`src/rtl/sc_reg_arbiter_if.sv`:
```
// ---------------------------------------------------------------------------
// sc_reg_arbiter_if
// Bus bundle between two requesters, the shared general register and the
// sc_reg_arbiter. Clock and reset are not part of the bundle.
//
// Signals (direction as seen by the arbiter, modport "slave"):
//   SC_RegARBITER_req0_InHigh / req1   in   level request per requester
//   SC_RegARBITER_op0_In / op1         in   0 = load, 1 = clear
//   SC_RegARBITER_data0_InBUS / data1  in   load data per requester
//   SC_RegARBITER_regdata_InBUS        in   current general register value
//   SC_RegARBITER_clear_Out            out  clear strobe to the register
//   SC_RegARBITER_load_Out             out  load strobe to the register
//   SC_RegARBITER_data_OutBUS          out  load data to the register
//   SC_RegARBITER_ack0/ack1_OutHigh    out  one-cycle completion pulses
//   SC_RegARBITER_rdata_OutBUS         out  register value after last op
//   SC_RegARBITER_busy_OutHigh         out  arbiter not idle
//   SC_RegARBITER_count_OutBUS         out  completed operations mod 256
// The "master" modport is the mirror view used by the requester/register side.
// ---------------------------------------------------------------------------
interface sc_reg_arbiter_if #(
  parameter int RegARBITER_DATAWIDTH = 8
);

  logic                            SC_RegARBITER_req0_InHigh;
  logic                            SC_RegARBITER_op0_In;
  logic [RegARBITER_DATAWIDTH-1:0] SC_RegARBITER_data0_InBUS;
  logic                            SC_RegARBITER_req1_InHigh;
  logic                            SC_RegARBITER_op1_In;
  logic [RegARBITER_DATAWIDTH-1:0] SC_RegARBITER_data1_InBUS;
  logic [RegARBITER_DATAWIDTH-1:0] SC_RegARBITER_regdata_InBUS;
  logic                            SC_RegARBITER_clear_Out;
  logic                            SC_RegARBITER_load_Out;
  logic [RegARBITER_DATAWIDTH-1:0] SC_RegARBITER_data_OutBUS;
  logic                            SC_RegARBITER_ack0_OutHigh;
  logic                            SC_RegARBITER_ack1_OutHigh;
  logic [RegARBITER_DATAWIDTH-1:0] SC_RegARBITER_rdata_OutBUS;
  logic                            SC_RegARBITER_busy_OutHigh;
  logic [7:0]                      SC_RegARBITER_count_OutBUS;

  // Arbiter side
  modport slave (
    input  SC_RegARBITER_req0_InHigh, SC_RegARBITER_op0_In, SC_RegARBITER_data0_InBUS,
    input  SC_RegARBITER_req1_InHigh, SC_RegARBITER_op1_In, SC_RegARBITER_data1_InBUS,
    input  SC_RegARBITER_regdata_InBUS,
    output SC_RegARBITER_clear_Out, SC_RegARBITER_load_Out, SC_RegARBITER_data_OutBUS,
    output SC_RegARBITER_ack0_OutHigh, SC_RegARBITER_ack1_OutHigh,
    output SC_RegARBITER_rdata_OutBUS, SC_RegARBITER_busy_OutHigh,
    output SC_RegARBITER_count_OutBUS
  );

  // Requester / register side
  modport master (
    output SC_RegARBITER_req0_InHigh, SC_RegARBITER_op0_In, SC_RegARBITER_data0_InBUS,
    output SC_RegARBITER_req1_InHigh, SC_RegARBITER_op1_In, SC_RegARBITER_data1_InBUS,
    output SC_RegARBITER_regdata_InBUS,
    input  SC_RegARBITER_clear_Out, SC_RegARBITER_load_Out, SC_RegARBITER_data_OutBUS,
    input  SC_RegARBITER_ack0_OutHigh, SC_RegARBITER_ack1_OutHigh,
    input  SC_RegARBITER_rdata_OutBUS, SC_RegARBITER_busy_OutHigh,
    input  SC_RegARBITER_count_OutBUS
  );

endinterface

```
`src/rtl/sc_reg_arbiter.sv`:
```
// ---------------------------------------------------------------------------
// sc_reg_arbiter
// Round-robin arbiter giving two requesters load/clear access to one shared
// general register. Each granted operation walks IDLE -> ISSUE -> CAPTURE ->
// ACK: the strobe is issued, the register value is captured into rdata, and
// the owner receives a one-cycle ack while the completion counter advances.
//
// Ports:
//   SC_RegARBITER_CLOCK_50     in  single clock, rising edge
//   SC_RegARBITER_RESET_InHigh in  synchronous active-high reset
//   arbBus                     sc_reg_arbiter_if.slave (requests, strobes,
//                              acks, rdata, busy, count)
// The arbiter never touches the general register's own reset, so register
// contents survive an arbiter reset.
// ---------------------------------------------------------------------------
module sc_reg_arbiter #(
  parameter int RegARBITER_DATAWIDTH = 8
) (
  input  logic                 SC_RegARBITER_CLOCK_50,
  input  logic                 SC_RegARBITER_RESET_InHigh,
  sc_reg_arbiter_if.slave      arbBus
);

  localparam logic [1:0] STATE_IDLE    = 2'd0;
  localparam logic [1:0] STATE_ISSUE   = 2'd1;
  localparam logic [1:0] STATE_CAPTURE = 2'd2;
  localparam logic [1:0] STATE_ACK     = 2'd3;

  logic [1:0]                      state;
  logic                            last;
  logic                            ownerLatched;
  logic                            opLatched;
  logic [RegARBITER_DATAWIDTH-1:0] dataLatched;
  logic [RegARBITER_DATAWIDTH-1:0] rdataReg;
  logic [7:0]                      countReg;
  logic                            anyRequest;
  logic                            winner;

  assign anyRequest = arbBus.SC_RegARBITER_req0_InHigh | arbBus.SC_RegARBITER_req1_InHigh;

  // Pick the winner among pending requests. On contention the requester that
  // was not granted last time wins, which keeps a held request from starving
  // the other side.
  always_comb begin
    winner = 1'b0;
    if (arbBus.SC_RegARBITER_req0_InHigh && arbBus.SC_RegARBITER_req1_InHigh) begin
      winner = ~last;
    end else if (arbBus.SC_RegARBITER_req1_InHigh) begin
      winner = 1'b1;
    end
  end

  // Sequencer. Requests are only looked at in IDLE; owner, op and data are
  // snapshotted at the grant so later changes from the requester (including
  // dropping the request) cannot disturb the operation in flight. Reset wins
  // over everything and abandons an operation without ack or count.
  always_ff @(posedge SC_RegARBITER_CLOCK_50) begin
    if (SC_RegARBITER_RESET_InHigh) begin
      state        <= STATE_IDLE;
      last         <= 1'b1;
      ownerLatched <= 1'b0;
      opLatched    <= 1'b0;
      dataLatched  <= '0;
      rdataReg     <= '0;
      countReg     <= 8'd0;
    end else begin
      case (state)
        STATE_IDLE: begin
          if (anyRequest) begin
            ownerLatched <= winner;
            last         <= winner;
            opLatched    <= winner ? arbBus.SC_RegARBITER_op1_In : arbBus.SC_RegARBITER_op0_In;
            dataLatched  <= winner ? arbBus.SC_RegARBITER_data1_InBUS : arbBus.SC_RegARBITER_data0_InBUS;
            state        <= STATE_ISSUE;
          end
        end
        STATE_ISSUE: begin
          state <= STATE_CAPTURE;
        end
        STATE_CAPTURE: begin
          // The register has taken the strobe on the previous edge, so its
          // output already reflects the operation.
          rdataReg <= arbBus.SC_RegARBITER_regdata_InBUS;
          state    <= STATE_ACK;
        end
        STATE_ACK: begin
          countReg <= countReg + 8'd1;
          state    <= STATE_IDLE;
        end
        default: begin
          state <= STATE_IDLE;
        end
      endcase
    end
  end

  // Strobes exist only in ISSUE; the data bus is forced to zero for clears
  // and outside ISSUE so the register never sees stale load data.
  assign arbBus.SC_RegARBITER_load_Out    = (state == STATE_ISSUE) && !opLatched;
  assign arbBus.SC_RegARBITER_clear_Out   = (state == STATE_ISSUE) && opLatched;
  assign arbBus.SC_RegARBITER_data_OutBUS = ((state == STATE_ISSUE) && !opLatched) ? dataLatched : '0;

  assign arbBus.SC_RegARBITER_ack0_OutHigh = (state == STATE_ACK) && !ownerLatched;
  assign arbBus.SC_RegARBITER_ack1_OutHigh = (state == STATE_ACK) && ownerLatched;
  assign arbBus.SC_RegARBITER_busy_OutHigh = (state != STATE_IDLE);
  assign arbBus.SC_RegARBITER_rdata_OutBUS = rdataReg;
  assign arbBus.SC_RegARBITER_count_OutBUS = countReg;

endmodule

```
`src/flat_wrapper.sv`:
```
// flat-port wrapper written by rule: the top's interface ports become plain ports
module sc_reg_arbiter_flat 
#(
  parameter int RegARBITER_DATAWIDTH = 8
)
  (SC_RegARBITER_CLOCK_50, SC_RegARBITER_RESET_InHigh, arbBus_SC_RegARBITER_req0_InHigh, arbBus_SC_RegARBITER_op0_In, arbBus_SC_RegARBITER_data0_InBUS, arbBus_SC_RegARBITER_req1_InHigh, arbBus_SC_RegARBITER_op1_In, arbBus_SC_RegARBITER_data1_InBUS, arbBus_SC_RegARBITER_regdata_InBUS, arbBus_SC_RegARBITER_clear_Out, arbBus_SC_RegARBITER_load_Out, arbBus_SC_RegARBITER_data_OutBUS, arbBus_SC_RegARBITER_ack0_OutHigh, arbBus_SC_RegARBITER_ack1_OutHigh, arbBus_SC_RegARBITER_rdata_OutBUS, arbBus_SC_RegARBITER_busy_OutHigh, arbBus_SC_RegARBITER_count_OutBUS);
  sc_reg_arbiter_if #(.RegARBITER_DATAWIDTH(RegARBITER_DATAWIDTH)) arbBus_i ();
  input  logic SC_RegARBITER_CLOCK_50;
  input  logic SC_RegARBITER_RESET_InHigh;
  input wire logic [$bits(arbBus_i.SC_RegARBITER_req0_InHigh)-1:0] arbBus_SC_RegARBITER_req0_InHigh;
  input wire logic [$bits(arbBus_i.SC_RegARBITER_op0_In)-1:0] arbBus_SC_RegARBITER_op0_In;
  input wire logic [$bits(arbBus_i.SC_RegARBITER_data0_InBUS)-1:0] arbBus_SC_RegARBITER_data0_InBUS;
  input wire logic [$bits(arbBus_i.SC_RegARBITER_req1_InHigh)-1:0] arbBus_SC_RegARBITER_req1_InHigh;
  input wire logic [$bits(arbBus_i.SC_RegARBITER_op1_In)-1:0] arbBus_SC_RegARBITER_op1_In;
  input wire logic [$bits(arbBus_i.SC_RegARBITER_data1_InBUS)-1:0] arbBus_SC_RegARBITER_data1_InBUS;
  input wire logic [$bits(arbBus_i.SC_RegARBITER_regdata_InBUS)-1:0] arbBus_SC_RegARBITER_regdata_InBUS;
  output wire logic [$bits(arbBus_i.SC_RegARBITER_clear_Out)-1:0] arbBus_SC_RegARBITER_clear_Out;
  output wire logic [$bits(arbBus_i.SC_RegARBITER_load_Out)-1:0] arbBus_SC_RegARBITER_load_Out;
  output wire logic [$bits(arbBus_i.SC_RegARBITER_data_OutBUS)-1:0] arbBus_SC_RegARBITER_data_OutBUS;
  output wire logic [$bits(arbBus_i.SC_RegARBITER_ack0_OutHigh)-1:0] arbBus_SC_RegARBITER_ack0_OutHigh;
  output wire logic [$bits(arbBus_i.SC_RegARBITER_ack1_OutHigh)-1:0] arbBus_SC_RegARBITER_ack1_OutHigh;
  output wire logic [$bits(arbBus_i.SC_RegARBITER_rdata_OutBUS)-1:0] arbBus_SC_RegARBITER_rdata_OutBUS;
  output wire logic [$bits(arbBus_i.SC_RegARBITER_busy_OutHigh)-1:0] arbBus_SC_RegARBITER_busy_OutHigh;
  output wire logic [$bits(arbBus_i.SC_RegARBITER_count_OutBUS)-1:0] arbBus_SC_RegARBITER_count_OutBUS;
  assign arbBus_i.SC_RegARBITER_req0_InHigh = arbBus_SC_RegARBITER_req0_InHigh;
  assign arbBus_i.SC_RegARBITER_op0_In = arbBus_SC_RegARBITER_op0_In;
  assign arbBus_i.SC_RegARBITER_data0_InBUS = arbBus_SC_RegARBITER_data0_InBUS;
  assign arbBus_i.SC_RegARBITER_req1_InHigh = arbBus_SC_RegARBITER_req1_InHigh;
  assign arbBus_i.SC_RegARBITER_op1_In = arbBus_SC_RegARBITER_op1_In;
  assign arbBus_i.SC_RegARBITER_data1_InBUS = arbBus_SC_RegARBITER_data1_InBUS;
  assign arbBus_i.SC_RegARBITER_regdata_InBUS = arbBus_SC_RegARBITER_regdata_InBUS;
  assign arbBus_SC_RegARBITER_clear_Out = arbBus_i.SC_RegARBITER_clear_Out;
  assign arbBus_SC_RegARBITER_load_Out = arbBus_i.SC_RegARBITER_load_Out;
  assign arbBus_SC_RegARBITER_data_OutBUS = arbBus_i.SC_RegARBITER_data_OutBUS;
  assign arbBus_SC_RegARBITER_ack0_OutHigh = arbBus_i.SC_RegARBITER_ack0_OutHigh;
  assign arbBus_SC_RegARBITER_ack1_OutHigh = arbBus_i.SC_RegARBITER_ack1_OutHigh;
  assign arbBus_SC_RegARBITER_rdata_OutBUS = arbBus_i.SC_RegARBITER_rdata_OutBUS;
  assign arbBus_SC_RegARBITER_busy_OutHigh = arbBus_i.SC_RegARBITER_busy_OutHigh;
  assign arbBus_SC_RegARBITER_count_OutBUS = arbBus_i.SC_RegARBITER_count_OutBUS;
  sc_reg_arbiter #(.RegARBITER_DATAWIDTH(RegARBITER_DATAWIDTH)) u_core (.SC_RegARBITER_CLOCK_50(SC_RegARBITER_CLOCK_50), .SC_RegARBITER_RESET_InHigh(SC_RegARBITER_RESET_InHigh), .arbBus(arbBus_i));
endmodule
```
`config.mk`:
```
export PLATFORM = asap7
export DESIGN_NAME = sc_reg_arbiter_flat
export DESIGN_NICKNAME = d
export VERILOG_FILES = /design/src/rtl/sc_reg_arbiter_if.sv /design/src/rtl/sc_reg_arbiter.sv /design/src/flat_wrapper.sv
export SDC_FILE = /design/constraint.sdc
export NUM_CORES = 1
export LEC_CHECK = 0
export BUFFER_PORTS_ARGS = -buffer_cell BUFx2_ASAP7_75t_R
export CORE_MARGIN = 1
export CORE_UTILIZATION = 50
export CORNER = BC
export CTS_CLUSTER_SIZE = 28
export DETAILED_ROUTE_END_ITERATION = 16
export PLACE_DENSITY = 0.79
export SLEW_MARGIN = 20
export SYNTH_ARGS = -nofsm -noshare
export SYNTH_HDL_FRONTEND = slang
export SYNTH_SLANG_ARGS = --single-unit
```
`constraint.sdc`:
```
# times in ps, capacitances in fF
create_clock -name SC_RegARBITER_CLOCK_50 -period 230 [get_ports SC_RegARBITER_CLOCK_50]
set_input_delay 23 -clock SC_RegARBITER_CLOCK_50 [delete_from_list [all_inputs] [get_ports SC_RegARBITER_CLOCK_50]]
set_output_delay 23 -clock SC_RegARBITER_CLOCK_50 [all_outputs]
set_load 0.5 [all_outputs]
```
; Yosys cells after proc, flatten, opt, wreduce, memory -nomap -nowiden
; Cells that the tools add are included.
; W data, S select, Z words.
[totals]
ff_bits = 29
out_inout_bits = 29
[op_classes]
addsub = 1
n_eq_ne = 4
muxes = 7
bitwise = 2
reduce_logical = 10
[op_table]
columns = op, count
row1 = $mux W8, 2
row2 = $add A8 B1 Y8 const B, 1
row3 = $pmux W2 S4, 1
row4 = $logic_and A1 B1 Y1, 5
row5 = $eq A2 B2 Y1 const B, 2
row6 = $mux W1, 3
row7 = $eq A2 B1 Y1 const B, 1
row8 = $logic_not A1 Y1, 2
row9 = $logic_not A2 Y1, 1
row10 = $mux W2, 1
row11 = $ne A2 B1 Y1 const B, 1
row12 = $reduce_and A2 Y1, 1
row13 = $reduce_bool A2 Y1, 1
row14 = $not A1 Y1, 1
row15 = $or A1 B1 Y1, 1

; Depth between registers and ports, before layout
[depth]
word_depth = 3
ltp_mapped = 5
ltp_nobuf = 4

; Worst setup path after synthesis
; No wires, ideal clock.
[synth_path]
path_kind = register to register
from = register u_core.state[1]
to = register u_core.countReg[7], in the netlist u_core.arbBus.SC_RegARBITER_count_OutBUS[7]
arrival_time_ps = 158.3
required_time_ps = 215.1
setup_slack_ps = 56.8
path_stages_with_launch = 5
path_buffers = 0
synth_period_minus_slack_ps = 173.2
path_cell_list = DFFHQNx1 > OR5x1 > OR5x1 > XNOR2x1 > AND2x4
[synth_between]
elab_chain_len = 1
[synth_lines]
columns = item, line
row1 = start: declaration, sc_reg_arbiter.sv:29  ; logic [1:0] state;
row2 = start signal: assignment, sc_reg_arbiter.sv:59  ; state <= STATE_IDLE;
row3 = start signal: assignment, sc_reg_arbiter.sv:74  ; state <= STATE_ISSUE;
row4 = start signal: assignment, sc_reg_arbiter.sv:78  ; state <= STATE_CAPTURE;
row5 = $eq A2 B2 Y1, sc_reg_arbiter.sv:67  ; case (state)
row6 = end signal: assignment, sc_reg_arbiter.sv:87  ; countReg <= countReg + 8'd1;
row7 = end: declaration, sc_reg_arbiter.sv:35  ; logic [7:0] countReg;
; No other way between the ends.
; A chain may end at the register's enable or synchronous reset.

; Worst setup path after layout
[layout_path]
from = register u_core.state[1]
to = output arbBus_SC_RegARBITER_data_OutBUS[1]
[layout_between]
elab_chain_len = 3
[layout_lines]
columns = item, line
row1 = $eq A2 B1 Y1, sc_reg_arbiter.sv:101  ; assign arbBus.SC_RegARBITER_data_OutBUS = ((state == STATE_ISSUE) && !opLatched) ? dataLatched : '0;
row2 = $logic_and A1 B1 Y1, sc_reg_arbiter.sv:101
row3 = $mux W8, sc_reg_arbiter.sv:101
row4 = end: declaration, flat_wrapper.sv:19  ; output wire logic [$bits(arbBus_i.SC_RegARBITER_data_OutBUS)-1:0] arbBus_SC_RegARBITER_data_OutBUS;
; No other way between the ends.

==> flow_summary.toml <==
[critical_path]
cp-end-kind = "primary output"
r2r_setup_slack_ps = 53
crit_arrival_ps = 181
r2r-end = "u_core.arbBus.SC_RegARBITER_count_OutBUS[7]$_SDFFE_PP0P_"
crit_type = "register to primary output"
path_buf_inv = 2
endpoint = "arbBus_SC_RegARBITER_data_OutBUS[1]"
r2r_cells = 4
crit_family = "simple AND/OR/NAND/NOR gates"
timing.rr.start = "u_core.state[1]$_SDFFE_PP0P_"
crit_path_start_kind = "register"
cpPeakStageDelay_ps = 54
path_cells = "INVx1 -> OR3x1 -> NOR2x1 -> BUFx2"
cp_num_cells = 4
required_ps = 207
crit_path_max_fanout = 9
slowest_stage = "DFFHQNx1"
critPathLaunch = "u_core.state[1]$_SDFFE_PP0P_"

[place]
portBuffers = 58
place_hpwl_um = 331
gp_congestion = 0.510

[yosys]
synth_seq_area_share_pct = 42.1
syn_area_per_cell_um2 = 0.125
synth-async-reset-ratio_pct = 0
synth.cell_area_um2 = 20.1
synth.top_cell.area_share_pct = 42.1
yosys.area.top_type = "DFFHQNx1"
ys_types = 18
yosys_warnings = 1
synth_seq_cells = 29
syn_inst = 161
syn-num-nets = 191
synthTopCellsByArea = "DFFHQNx1, OA211x2, AO21x1"
yosys_most_used_dff = "DFFHQNx1"

[global_routing]
grt_usage_pct = 7.73
grt_pass1_wl_um = 672
grt_pass1_vias = 1607
grt_overflow_total = 0
grt_max_degree = 28

[cells_and_area]
diodes = 0
syn_to_final_growth_pct = 28.4
drive_above_1_share_pct = 46.4
final_common_cell = "BUFx2"
fin_util_pct = 66.4
nNetsFinal = 250
layout_common_cells = "BUFx2, DFFHQNx1, OA211x2"

[die]
die_area_um2 = 69.6
io_pins = 59
fp.dieW_um = 8.34
rows = 23
core_um2 = 38.9
die_y_um = 8.34
start_util_pct = 51.7

[clock_network]
clk_pin_slew_ps = 19
clockBufferDepth = 2
cts_tree = "done"
cts-buffers-inserted = 5
post_cts.repair.setup_buffers = 0
cts_sinks = 29
hold_buffers = 1
cts_max_level = 2
clk_latency_ps = 35
post_cts_resized = 0
root_buffer = "BUFx2"

[sta]
setup_tns_ps = 0
hold_viol = 0
slew_headroom_pct = 64.0
setup_viol = 0
worst_pin_slew_ps = 115
worst_clock_skew_ps = 2.15
maxClockFrequency_mhz = 4910
rsz0062_at_grt = "no"
fin_crit_ps = 204
final.period_utilization_pct = 88.6
drv_slew = 0

[detailed_routing]
ant_nets = 0
num_vias = 1603
dr_wl_m4_um = 43
drt-total-wl_um = 412
wl_per_cell_um = 1.55
drc = 0
dr.pass1.iters = 2
wl_m3_um = 189
viasPerCell = 6.03
first_iter_violations = 17
m2Wirelength_um = 150

[power]
power_leakage_nw = 15.3
irDropWorstVdd_mv = 4.95
p_per_area_nw_per_um2 = 16600

[hold_path]
hold_path_class = "primary input to register"

[job]
cap_violations = 0

[outcome]
status = "finished clean"
metal layers:
metal  vias to the layer above  part of all wire [%]  track usage (%)
M5                           0                   7.0             4.07
M7                           -                     0                0
M3                         103                    46             14.6
M2                         805                    36             15.0
M6                           0                     0                0
M1                         662                     -                -
M4                          33                    10             4.54
worst min-delay path by stage:
stage	from	endpoint	slack (ps)	cells past startpoint
after floorplan	SC_RegARBITER_RESET_InHigh	u_core.state[1]$_SDFFE_PP0P_	18	1
after global placement	SC_RegARBITER_RESET_InHigh	u_core.state[1]$_SDFFE_PP0P_	33	2
after detailed placement	SC_RegARBITER_RESET_InHigh	u_core.state[1]$_SDFFE_PP0P_	34	2
after CTS	arbBus_SC_RegARBITER_regdata_InBUS[4]	u_core.arbBus.SC_RegARBITER_rdata_OutBUS[4]$_SDFFE_PP0P_	5	2
after global routing	arbBus_SC_RegARBITER_regdata_InBUS[4]	u_core.arbBus.SC_RegARBITER_rdata_OutBUS[4]$_SDFFE_PP0P_	3	2
final	arbBus_SC_RegARBITER_regdata_InBUS[4]	u_core.arbBus.SC_RegARBITER_rdata_OutBUS[4]$_SDFFE_PP0P_	6	2
where the power goes:
group | internal, mW | switching [mW]
Clock | 0.0451 | 0.0614
Combinational | 0.0543 | 0.0449
Sequential | 0.211 | 0.0127
Total | 0.310 | 0.119
sequential cells by signal, summed over array words and instances, names as in the netlist:
| name | flops |
|---|---|
| u_core.dataLatched | 8 |
| u_core.state | 2 |
| u_core.arbBus.SC_RegARBITER_rdata_OutBUS | 8 |
| u_core.arbBus.SC_RegARBITER_count_OutBUS | 8 |
| u_core.ownerLatched | 1 |
| u_core.last | 1 |
| u_core.opLatched | 1 |
cell type report:
| type | count | area (um^2) |
|---|---|---|
| clock buffer | 7 | 0.554 |
| inverter | 24 | 1.05 |
| tap | 46 | 1.34 |
| multi-input combinational | 99 | 9.94 |
| timing repair buffer | 61 | 4.48 |
| fill | 217 | 13.1 |
| sequential | 29 | 8.46 |
Yosys cell counts, drive strengths merged (3+ instances only):
library cell and instances:
BUF 9, AO21 18, OAI21 4, NOR2 9, OR3 5, INV 24, OA211 26, AND2 3
NAND2 15, AND3 9, DFFHQN 29
stage by stage:
step	setup slack, ps	power, mW	cells	hold slack [ps]	instance area [um^2]
2_1_floorplan	56.8	0.302	161	17.7	20.1
3_3_place_gp	53.3	0.327	258	33.4	25.2
3_5_place_dp	50.4	0.329	258	33.9	25.2
4_1_cts	26.1	0.431	266	5.07	25.8
5_1_grt	19.3	0.442	266	3.02	25.8
6_report	26.3	0.429	266	5.79	25.8
kinds of logic after synthesis:
kind of cell | count (synthesis) | synth area share, %
AOI/OAI and AO/OA | 52 | 27.6
and+or+nand+nor | 45 | 20.2
buffers and inverters | 33 | 8.48
DFF | 29 | 42.1
xor gates and xnor gates | 2 | 1.74
Note: power is estimated with default switching activity, not from simulation.
